===== src/rtl/fp_sort_sequencer.sv =====
// Sequenced N-entry float sorter: load a burst, bubble-sort it through one shared
// fp_sorter compare/swap unit, then stream the result out largest first.

package float_pkg;
  typedef struct packed {
    logic        sign;
    logic [7:0]  exponent;
    logic [22:0] mantissa;
  } float;
endpackage

// Combinational compare/swap on IEEE-754 singles using a sign-magnitude to
// unsigned key mapping, so -0 orders below +0 and positive NaNs sort highest.
module fp_sorter (
  input  float_pkg::float a,
  input  float_pkg::float b,
  output float_pkg::float bign,
  output float_pkg::float smalln
);
  logic [31:0] raw_a, raw_b, key_a, key_b;

  assign raw_a = a;
  assign raw_b = b;

  always_comb begin
    key_a = a.sign ? ~raw_a : (raw_a | 32'h8000_0000);
    key_b = b.sign ? ~raw_b : (raw_b | 32'h8000_0000);
    if (key_a >= key_b) begin
      bign   = a;
      smalln = b;
    end else begin
      bign   = b;
      smalln = a;
    end
  end
endmodule

module fp_sort_sequencer #(
  parameter int N    = 8,
  parameter int IDXW = $clog2(N)
) (
  input  logic            clk,
  input  logic            reset,
  input  float_pkg::float in_data,
  input  logic            in_valid,
  output logic            in_ready,
  output float_pkg::float out_data,
  output logic            out_valid,
  input  logic            out_ready,
  output logic            busy
);
  typedef enum logic [1:0] {LOAD, SORT, OUTPUT} state_t;

  localparam logic [IDXW-1:0] LAST_IDX = IDXW'(N - 1);
  localparam logic [IDXW-1:0] LAST_CMP = IDXW'(N - 2);

  state_t          state;
  float_pkg::float mem [N];
  logic [IDXW-1:0] wr_idx, rd_idx, cmp_idx, pass, cmp_nxt;
  float_pkg::float bign, smalln;

  assign cmp_nxt  = cmp_idx + IDXW'(1);
  assign out_data = mem[rd_idx];

  fp_sorter u_sorter (
    .a      (mem[cmp_idx]),
    .b      (mem[cmp_nxt]),
    .bign   (bign),
    .smalln (smalln)
  );

  // Fixed (N-1) passes of N-1 compares each; no early exit so latency is constant.
  always_ff @(posedge clk) begin
    if (reset) begin
      state     <= LOAD;
      in_ready  <= 1'b1;
      out_valid <= 1'b0;
      busy      <= 1'b0;
      wr_idx    <= '0;
      rd_idx    <= '0;
      cmp_idx   <= '0;
      pass      <= '0;
      for (int i = 0; i < N; i++) mem[i] <= '0;
    end else begin
      case (state)
        LOAD: begin
          if (in_valid && in_ready) begin
            mem[wr_idx] <= in_data;
            if (wr_idx == LAST_IDX) begin
              wr_idx   <= '0;
              state    <= SORT;
              in_ready <= 1'b0;
              busy     <= 1'b1;
            end else begin
              wr_idx <= wr_idx + IDXW'(1);
            end
          end
        end
        SORT: begin
          mem[cmp_idx] <= bign;
          mem[cmp_nxt] <= smalln;
          if (cmp_idx == LAST_CMP) begin
            cmp_idx <= '0;
            if (pass == LAST_CMP) begin
              pass      <= '0;
              state     <= OUTPUT;
              busy      <= 1'b0;
              out_valid <= 1'b1;
            end else begin
              pass <= pass + IDXW'(1);
            end
          end else begin
            cmp_idx <= cmp_nxt;
          end
        end
        OUTPUT: begin
          if (out_valid && out_ready) begin
            if (rd_idx == LAST_IDX) begin
              rd_idx    <= '0;
              state     <= LOAD;
              out_valid <= 1'b0;
              in_ready  <= 1'b1;
            end else begin
              rd_idx <= rd_idx + IDXW'(1);
            end
          end
        end
        default: state <= LOAD;
      endcase
    end
  end
endmodule


===== config.mk =====
export PLATFORM = ihp-sg13g2
export DESIGN_NAME = fp_sort_sequencer
export DESIGN_NICKNAME = d
export VERILOG_FILES = /design/src/rtl/fp_sort_sequencer.sv
export SDC_FILE = /design/constraint.sdc
export NUM_CORES = 1
export LEC_CHECK = 0
export BUFFER_PORTS_ARGS = -buffer_cell sg13g2_buf_4
export CORE_ASPECT_RATIO = 0.7
export CORE_MARGIN = 22
export CORE_UTILIZATION = 31
export CTS_CLUSTER_DIAMETER = 30
export DETAILED_ROUTE_END_ITERATION = 6
export PLACE_DENSITY = 0.48
export SKIP_CTS_REPAIR_TIMING = 1
export SYNTH_ARGS = -nofsm -noshare
export SYNTH_HDL_FRONTEND = slang
export SYNTH_SLANG_ARGS = --single-unit
export TNS_END_PERCENT = 10

===== constraint.sdc =====
create_clock -name clk -period 3 [get_ports clk]
set_input_delay 0.3 -clock clk [delete_from_list [all_inputs] [get_ports clk]]
set_output_delay 0.3 -clock clk [all_outputs]
set_load 0.05 [all_outputs]

Yosys cells after proc, flatten, opt, wreduce, memory -nomap -nowiden
Memory sizes are Yosys's and may differ from the RTL's. A register that Yosys moved wholly into a read port is not among the register bits.
Index checks and enable logic that the tools add are counted.

storage, ports and cells
  bits in registers = 17
  RAM bits = 256
  output and inout port bits = 35
  logic and storage cells = 96
  memories kept = 1

memories
  memory  words  bits a word  rd ports  clocked after Yosys merged registers in  wr ports  line  RTL
  mem     8      32           3         2                                        8         58    float_pkg::float mem [N];

cells by class
  add/subtract/negate cells = 4
  magnitude comparators = 1
  equality and inequality tests = 12
  multiplexer cells = 52
  bitwise operators = 2
  reduce and logical (&&, ||, !) cells = 16

operators with widths
  operator               number
  $mux W32               7
  $reduce_or A32 Y1      3
  $not A32 Y32           2
  $mux W3                11
  $ge A32 B32 Y1         1
  $mux W1                24
  $reduce_and A5 Y1      3
  $add A3 B1 Y3 const B  4
  $eq A3 B3 Y1 const B   4
  $mux W2                6
  $ne A2 B2 Y1 const B   6
  $pmux W1 S2            3
  $pmux W2 S3            1
  $reduce_and A2 Y1      3
  $reduce_and A6 Y1      1
  $reduce_bool A2 Y1     3
  $eq A2 B1 Y1 const B   1
  $eq A2 B2 Y1 const B   1
  $logic_and A1 B1 Y1    2
  $logic_not A2 Y1       1

Longest topological paths before layout
Gate-level depths: netlist (run 1).

  word-level depth = 8
  mapped depth = 23
  mapped depth without buffers = 13

Cells and area by module
From an unflattened synthesis (run 1), not the netlist that was laid out.

unflattened totals
  cell total of the unflattened synthesis = 2051
  area, all modules = 38164.6 um2

modules (own cells, without submodules)
  module             instances  cells each  area an instance (um2)  seq. area each (um2)
  fp_sort_sequencer  1          1746        34142.7                 13667.9
  fp_sorter          1          305         4021.9                  0.0

Worst setup path before layout (run 1)
OpenSTA, ideal clock, no wires.

  kind = reg2reg
  start point = reg cmp_idx[1]
  end point = mem mem[6][4] (netlist bit)
  data arrival time = 2.491 ns
  data required time = 2.871 ns
  slack = 0.381 ns
  cell stages (with the launch flop) = 23
  clock period less this slack = 2.619 ns
  path through = dfrbpq_1 buf_16 and2_2 buf_8 xnor2_1 buf_8 buf_8 mux2_1 buf_8 a22oi_1 nand3_1 mux4_1 nand3b_1 nor4_2 o21ai_1 o21ai_1 buf_4 buf_16 mux2_1 buf_8 buf_8 a221oi_1 o21ai_1

RTL lines
  element                 line  RTL
  from (decl)             59    logic [IDXW-1:0] wr_idx, rd_idx, cmp_idx, pass, cmp_nxt;
  from (signal assigned)  113   cmp_idx <= cmp_nxt;
  to (decl)               58

==> results of run 1 <==
critical path, cell delays in order (launching register included):
cell and delay, ps:
sg13g2_dfrbpq_1 200, sg13g2_buf_8 110, sg13g2_mux4_1 250, sg13g2_mux2_2 160
sg13g2_buf_4 150, sg13g2_o21ai_1 100, sg13g2_nand2b_2 140, sg13g2_a221oi_1 220
sg13g2_nand3b_1 180, sg13g2_nor4_2 250, sg13g2_o21ai_1 80, sg13g2_o21ai_1 160
sg13g2_buf_2 150, sg13g2_mux2_2 260, sg13g2_buf_4 150, sg13g2_buf_1 100
sg13g2_o21ai_1 120
power breakdown:
part	total (mW)	internal, mW	switching (mW)
sequential	5.21	5.15	0.0635
combinational	2.06	0.998	1.06
clock	7.96	5.87	2.08
per-stage QoR:
stage	utilization	setup TNS [ps]
after global placement	0.340	-23790
after CTS	0.383	-15770
after detailed placement	0.340	-13000
final	0.393	0
after global routing	0.393	-15930
after floorplan	-	0
Yosys cell counts:
cell and number:
sg13g2_a21o_1 150, sg13g2_a21oi_1 49, sg13g2_a21oi_2 13, sg13g2_a221oi_1 30, sg13g2_a22oi_1 309, sg13g2_and2_1 60, sg13g2_and2_2 1, sg13g2_and3_1 3
sg13g2_and4_1 1, sg13g2_buf_1 180, sg13g2_buf_16 15, sg13g2_buf_2 38, sg13g2_buf_4 33, sg13g2_buf_8 69, sg13g2_dfrbpq_1 279, sg13g2_inv_1 54
sg13g2_inv_2 4, sg13g2_mux2_1 111, sg13g2_mux2_2 43, sg13g2_mux4_1 186, sg13g2_nand2_1 226, sg13g2_nand2b_1 25, sg13g2_nand2b_2 1, sg13g2_nand3_1 83
sg13g2_nand3b_1 6, sg13g2_nand4_1 5, sg13g2_nor2_1 61, sg13g2_nor2_2 2, sg13g2_nor2b_1 20, sg13g2_nor3_1 28, sg13g2_nor4_1 4, sg13g2_nor4_2 1
sg13g2_o21ai_1 196, sg13g2_or2_1 5, sg13g2_or3_1 2, sg13g2_or4_1 1, sg13g2_tiehi 1, sg13g2_xnor2_1 44, sg13g2_xor2_1 12
path summary, 6_finish.rpt:
check / start / endpoint / slack, ps / depth (start not counted)
worst min-delay path: out_ready / register / 260 / 4
worst max-delay path: register / mem[6][3]$_DFFE_PP_ / 80 / 16
worst max register to register: register / mem[6][3]$_DFFE_PP_ / 80 / 16
worst min register to register: in_ready$_SDFFE_PP1P_ / in_ready$_SDFFE_PP1P_ / 300 / 2
logic make-up (layout without fill, tap and decap cells):
| group | after synthesis | count (layout) | share of synthesized area |
|---|---|---|---|
| multiplexers | 340 | 340 | 0.239 |
| other | 1 | 279 | 0.000174 |
| buffers and inverters | 393 | 825 | 0.114 |
| flip-flops | 279 | 279 | 0.327 |
| AO/OA/AOI/OAI | 747 | 747 | 0.194 |
| XOR/XNOR | 56 | 56 | 0.0195 |
| AND/OR/NAND/NOR | 535 | 535 | 0.106 |
cell type report:
type | count | share of cell area
Sequential cell | 279 | 0.259
Clock inverter | 50 | 0.00626
Timing Repair Buffer | 590 | 0.142
Tie cell | 279 | 0.0384
Clock buffer | 127 | 0.104
Inverter | 58 | 0.00619
Multi-Input combinational cell | 1678 | 0.445
per-layer routing:
metal | track usage | vias to the layer above | routed length (microns)
Metal5 | 0.000633 | - | 297
Metal3 | 0.185 | 853 | 67900
Metal2 | 0.220 | 10727 | 61200
Metal4 | 0.00438 | 22 | 6090
Metal1 | - | 10281 | -
sequential cells by signal (all words and copies together) (netlist names), named ones only:
| signal | count |
|---|---|
| busy | 1 |
| cmp_idx | 3 |
| in_ready | 1 |
| mem | 256 |
| out_valid | 1 |
| pass | 3 |
| rd_idx | 3 |
| state | 2 |
| wr_idx | 3 |
==> run summary, run 1 <==
======================================================================================
Pin count of the biggest net entering global routing ....................           17
Number of cells in the finished layout apart from fillers ...............         3061
Via count of the first global-routing pass ..............................        21846
All-layer global routing usage ..........................................        0.102
Pwr Total ...............................................................      15.2 mW
Unrepaired setup endpoints after global routing .........................          yes
Share of the cycle needed by the critical path after routing ............        0.973
Post-detailed-route count of antenna-violating nets .....................            0
Antenna diode count .....................................................            0
Number of buffers inserted by port buffering ............................           70
Die extent in x .........................................................  483 microns
Maximum clock path buffer count .........................................            3
Die area ................................................................ 169000 sq um
Final std cell area, no fill ............................................  52800 sq um
Worst Tran Pin Value ....................................................      1110 ps
Yosys synthesis warning count ...........................................            1
Multi-input logic area ..................................................  23500 sq um
Top-level port count ....................................................           71
Largest cells by area after synthesis ................................... sg13g2_dfrbpq_1, sg13g2_mux4_1, sg13g2_a22oi_1
Count of routing violations after the opening detailed-route iteration ..         1571
Critical Path Sink Type .................................................     register
Starting Density ........................................................        0.311
Final count of pins violating max slew ..................................            0
Congestion Overflow GR ..................................................            0
Register area share after synthesis .....................................        0.327
Clock-pin slew on the worst setup and hold paths ........................        20 ps
Max-Cap Viols ...........................................................            0
Depth of the CTS H-tree .................................................            4
Final net count .........................................................         3029
Arrival time of the worst setup path ....................................      3110 ps
Commonest cells after routing, fill and taps aside ...................... sg13g2_buf_1, sg13g2_a22oi_1, sg13g2_tiehi
Detailed-route vias per instance ........................................         7.15
Critical path peak fanout ...............................................            8
Top cell type's share of synthesized area ...............................        0.327
Wire length of the first global-routing pass ............................       191 mm
Clock network latency to the later pin of the worst-skew pair ...........       340 ps
Initial antenna violation count .........................................            0
Relative area change from synthesis to final layout .....................        26.4%
Number of instances in the synthesized netlist ..........................         2351
Tapcell Cnt .............................................................            0
Final clock skew ........................................................      10.7 ps
Post-detail-place hpwl ..................................................       103 mm
Layout cell share with drive strength beyond 1 ..........................        0.177
Detailed-route wire length ..............................................       135 mm
Clk sinks ...............................................................          279
Placed inst area ........................................................  45600 sq um
Final weighted congestion of routability-driven global placement ........        0.495
Area of the mapped netlist ..............................................  41700 sq um
Register cell area after layout .........................................  13700 sq um
Number of max-fanout violations in the final report .....................            1
Routed via count ........................................................        21883
Number of remaining DRC errors ..........................................            0
LEAKAGE .................................................................      5500 nW
Die extent in y .........................................................  351 microns
Endpoints failing hold ..................................................            0
Endpoints failing setup .................................................            0
Row count ...............................................................           81
FILL cells ..............................................................         8205
Post-synthesis area per instance ........................................   17.8 sq um
TritonCTS clock tree ....................................................         done
Commonest non-fill, non-tap cell in the layout .......................... sg13g2_buf_1
Least setup slack across all paths after layout .........................      82.4 ps
Wire length per cell .................................................... 44.3 microns
Total power per unit cell area ..........................................  289 nW/um^2
Max rail drop VDD .......................................................      7.02 mV
Crit Path Category ......................................................   reg -> reg
Worst slack on hold paths ...............................................       256 ps
HP Class ................................................................    in -> reg
Number of optimization iterations in the first detailed-route pass ......            5
Number of buffers created by CTS ........................................          107
Failing checks .......................................................... fanout limit
Startpoint types ........................................................     register
Maximum clock rate ......................................................    0.343 GHz
Number of distinct standard cells referenced by the synthesized netlist .           39
Cell Count Post-Placement ...............................................         2842
Largest area contributor in the synthesized netlist ..................... sg13g2_dfrbpq_1
Root buffer cell ........................................................ sg13g2_buf_16
Worst Path Required .....................................................      3190 ps
Worst slew margin relative to its limit .................................        0.557
Place WS ................................................................      -174 ps
Number of synthesized register bits .....................................          279
Placeable core area ..................................................... 134000 sq um
Shortest period the worst path allows ...................................      2920 ps
Status .................................................................. complete, but fails checks
======================================================================================
(Power assumes the default switching activity.)
==> run 2: changes to the inputs <==
--- a/config.mk
+++ b/config.mk
@@ -11,6 +11,7 @@
 export CORE_UTILIZATION = 31
 export CTS_CLUSTER_DIAMETER = 30
 export DETAILED_ROUTE_END_ITERATION = 6
+export GPL_TIMING_DRIVEN = 0
 export PLACE_DENSITY = 0.48
 export SKIP_CTS_REPAIR_TIMING = 1
 export SYNTH_ARGS = -nofsm -noshare
==> run 2 against run 1 <==
The run ends with fanout limit, setup timing unresolved. Power increased by 3.8%. Sequential power hardly changed. Combinational power grew 33%. Clock skew rose by 0.91 ps. Core utilization is 1.8 points higher. Critical path depth rose by 11. Largest cell class unchanged.
==> run summary, run 2 (synthesized netlist as in run 1, its figures left out) <==
======================================================================================
Final clock skew ........................................................      11.6 ps   was 10.7 ps
Starting Density ........................................................        0.311   unchanged
CP bufs+invs ............................................................           15   was 5
Count of routing violations after the opening detailed-route iteration ..         2642   was 1571
Total power per unit cell area ..........................................  286 nW/um^2   was 289 nW/um^2
Max FFs per register ....................................................          256   unchanged
Worst slew margin relative to its limit .................................        0.753   was 0.557
Number of max-fanout violations in the final report .....................            1   unchanged
Critical R2R Launch ..................................................... cmp_idx[1]$_SDFFE_PP0P_
Antenna diode count .....................................................            0   unchanged
Depth of the CTS H-tree .................................................            4   unchanged
Number of remaining DRC errors ..........................................            0   unchanged
Maximum clock rate ......................................................    0.273 GHz   was 0.343 GHz
Util after Layout .......................................................        0.411   was 0.393
Top-level port count ....................................................           71   unchanged
Via count of the first global-routing pass ..............................        22716   was 21846
Arrival time of the worst setup path ....................................      3860 ps   was 3110 ps
Placeable core area ..................................................... 134000 sq um   unchanged
Clk sinks ...............................................................          279   unchanged
Worst Path Required .....................................................      3200 ps   was 3190 ps
Shortest period the worst path allows ...................................      3660 ps   was 2920 ps
Pin count of the biggest net entering global routing ....................           17   unchanged
HP Class ................................................................    in -> reg   unchanged
Delay contributed by the slowest stage of the critical path .............       340 ps   was 260 ps
Endpoints failing hold ..................................................            0   unchanged
All-layer global routing usage ..........................................        0.143   was 0.102
Commonest cells after routing, fill and taps aside ...................... sg13g2_buf_1, sg13g2_a22oi_1, sg13g2_tiehi   unchanged
Clock-pin slew on the worst setup and hold paths ........................        20 ps   about the same
Most common cell type on the critical path .............................. sg13g2_buf_16   was sg13g2_o21ai_1
Share of the cycle needed by the critical path after routing ............         1.22   was 0.973
Relative area change from synthesis to final layout .....................        32.2%   was 26.4%
Detailed-route wire length ..............................................       193 mm   was 135 mm
Crit Path Category ......................................................   reg -> reg   unchanged
Clock network latency to the later pin of the worst-skew pair ...........       340 ps   about the same
Reg2Reg Capture Point ................................................... mem[4][10]$_DFFE_PP_   was mem[6][3]$_DFFE_PP_
Row count ...............................................................           81   unchanged
Worst Hold Depth ........................................................            4   unchanged
Commonest non-fill, non-tap cell in the layout .......................... sg13g2_buf_1   unchanged
Final count of pins violating max slew ..................................            0   unchanged
LEAKAGE .................................................................      5410 nW   was 5500 nW
Endpoints failing setup .................................................          248   was 0
Die extent in y .........................................................  351 microns   unchanged
Failing checks .......................................................... fanout limit, setup timing   was fanout limit
Post-detailed-route count of antenna-violating nets .....................            0   unchanged
Die extent in x .........................................................  483 microns   unchanged
Tapcell Cnt .............................................................            0   unchanged
Slack of the worst reg-to-reg path ......................................      -660 ps   was 80 ps
Worst Tran Pin Value ....................................................       618 ps   was 1110 ps
Final weighted congestion of routability-driven global placement ........        0.525   was 0.495
Unrepaired setup endpoints after global routing .........................          yes   unchanged
Status .................................................................. complete, but fails checks   unchanged
Library cell contributing the largest single delay on the critical path . sg13g2_nor4_2   was sg13g2_mux2_2
Number of buffers created by CTS ........................................          110   was 107
Critical Path Sink Type .................................................     register   unchanged
Routed via count ........................................................        24428   was 21883
Register bank with the most flops .......................................          mem   unchanged
Congestion Overflow GR ..................................................            0   unchanged
TritonCTS clock tree ....................................................         done   unchanged
Final net count .........................................................         3107   was 3029
Length in cells of the worst reg-to-reg path ............................           27   was 16
Place WS ................................................................     -3620 ps   was -174 ps
Wire length of the first global-routing pass ............................       247 mm   was 191 mm
Die area ................................................................ 169000 sq um   unchanged
Worst Hold Launch .......................................................    out_ready   unchanged
Initial antenna violation count .........................................            0   unchanged
Number of optimization iterations in the first detailed-route pass ......            5   unchanged
Post-detail-place hpwl ..................................................       154 mm   was 103 mm
Detailed-route vias per instance ........................................         7.80   was 7.15
Max rail drop VDD .......................................................      12.6 mV   was 7.02 mV
Startpoint types ........................................................     register   unchanged
Wire length per cell .................................................... 61.5 microns   was 44.3 microns
Root buffer cell ........................................................ sg13g2_buf_16   unchanged
Family with the most delay on the worst path ............................ buffers and inverters   was compound AO/OA/AOI/OAI gates
Layout cell share with drive strength beyond 1 ..........................        0.191   was 0.177
Least setup slack across all paths after layout .........................      -661 ps   was 82.4 ps
Critical path peak fanout ...............................................            8   unchanged
Pwr Total ...............................................................      15.8 mW   was 15.2 mW
Max-Cap Viols ...........................................................            0   unchanged
Number of buffers inserted by port buffering ............................           69   was 70
Maximum clock path buffer count .........................................            3   unchanged
======================================================================================
run 2: cell count changes in the layout (fill, tap and decap cells not counted), moves of 9 or more:
cell            change
sg13g2_nand2_2      +9
sg13g2_mux2_1      +22
sg13g2_buf_8       +11
sg13g2_buf_16      +42
sg13g2_nand2_1      -9
sg13g2_mux2_2      -22
sg13g2_buf_4       +18
run 2: final cells by class:
class                      instances  area, sq um
sequential                       279        13700
inverter                          58          328
clock inverter                    50          365
tie                              279         2020
multi-input combinational       1678        23400
buffer                           329         4770
timing repair buffer             336         5260
fill                            8077        79000
clock buffer                     123         5360
run 2: metal layers:
layer   wire [microns]  global-route usage  vias up
Metal1               -                   -    10477
Metal2           71000               0.268    11768
Metal3           98100               0.268     1913
Metal4           17100              0.0193      270
Metal5            6300              0.0153        -
run 2: through the flow:
step | area, sq um | setup TNS, ps | instances | hold slack (ps)
6_report | 55200 | -132930 | 3132 | 253
5_1_grt | 55200 | -164900 | 3132 | 232
4_1_cts | 52000 | -766380 | 3085 | 197
3_5_place_dp | 46300 | -764940 | 2912 | 306
3_3_place_gp | 44800 | -89150 | 2698 | 300
2_1_floorplan | 43800 | 0 | 2629 | 280
run 2: worst register-to-register path, stage delays in order, from the launching register on:
cell	delay, ps
sg13g2_dfrbpq_2	220
sg13g2_buf_8	100
sg13g2_and2_2	100
sg13g2_buf_8	70
sg13g2_xnor2_1	160
sg13g2_buf_8	130
sg13g2_buf_16	80
sg13g2_buf_16	90
sg13g2_buf_16	90
sg13g2_buf_16	80
sg13g2_mux2_1	200
sg13g2_buf_8	90
sg13g2_xnor2_1	140
sg13g2_xor2_1	150
sg13g2_nand4_1	220
sg13g2_nor4_2	340
sg13g2_o21ai_1	110
sg13g2_o21ai_1	120
sg13g2_buf_4	130
sg13g2_buf_16	80
sg13g2_buf_16	70
sg13g2_buf_16	70
sg13g2_buf_16	80
sg13g2_buf_16	70
sg13g2_buf_16	90
sg13g2_mux2_2	190
sg13g2_a22oi_1	160
sg13g2_nand2_1	80
run 2: worst max path at each step:
stage                            startpoint              endpoint  slack [ps]  depth (start not counted)
floorplan           cmp_idx[1]$_SDFFE_PP0P_   mem[6][4]$_DFFE_PP_         380                         22
global placement    cmp_idx[1]$_SDFFE_PP0P_  mem[7][17]$_DFFE_PP_        -470                         19
detailed placement                 register  mem[4][10]$_DFFE_PP_       -3620                         27
CTS                                register  mem[4][10]$_DFFE_PP_       -3620                         27
global route        cmp_idx[1]$_SDFFE_PP0P_  mem[4][10]$_DFFE_PP_        -770                         27
finish              cmp_idx[1]$_SDFFE_PP0P_  mem[4][10]$_DFFE_PP_        -660                         27
run 2: power by group:
part	internal [mW]	switching [mW]
Clock	5.77	2.09
Combinational	1.33	1.40
Sequential	5.15	0.0610
Total	12.3	3.56
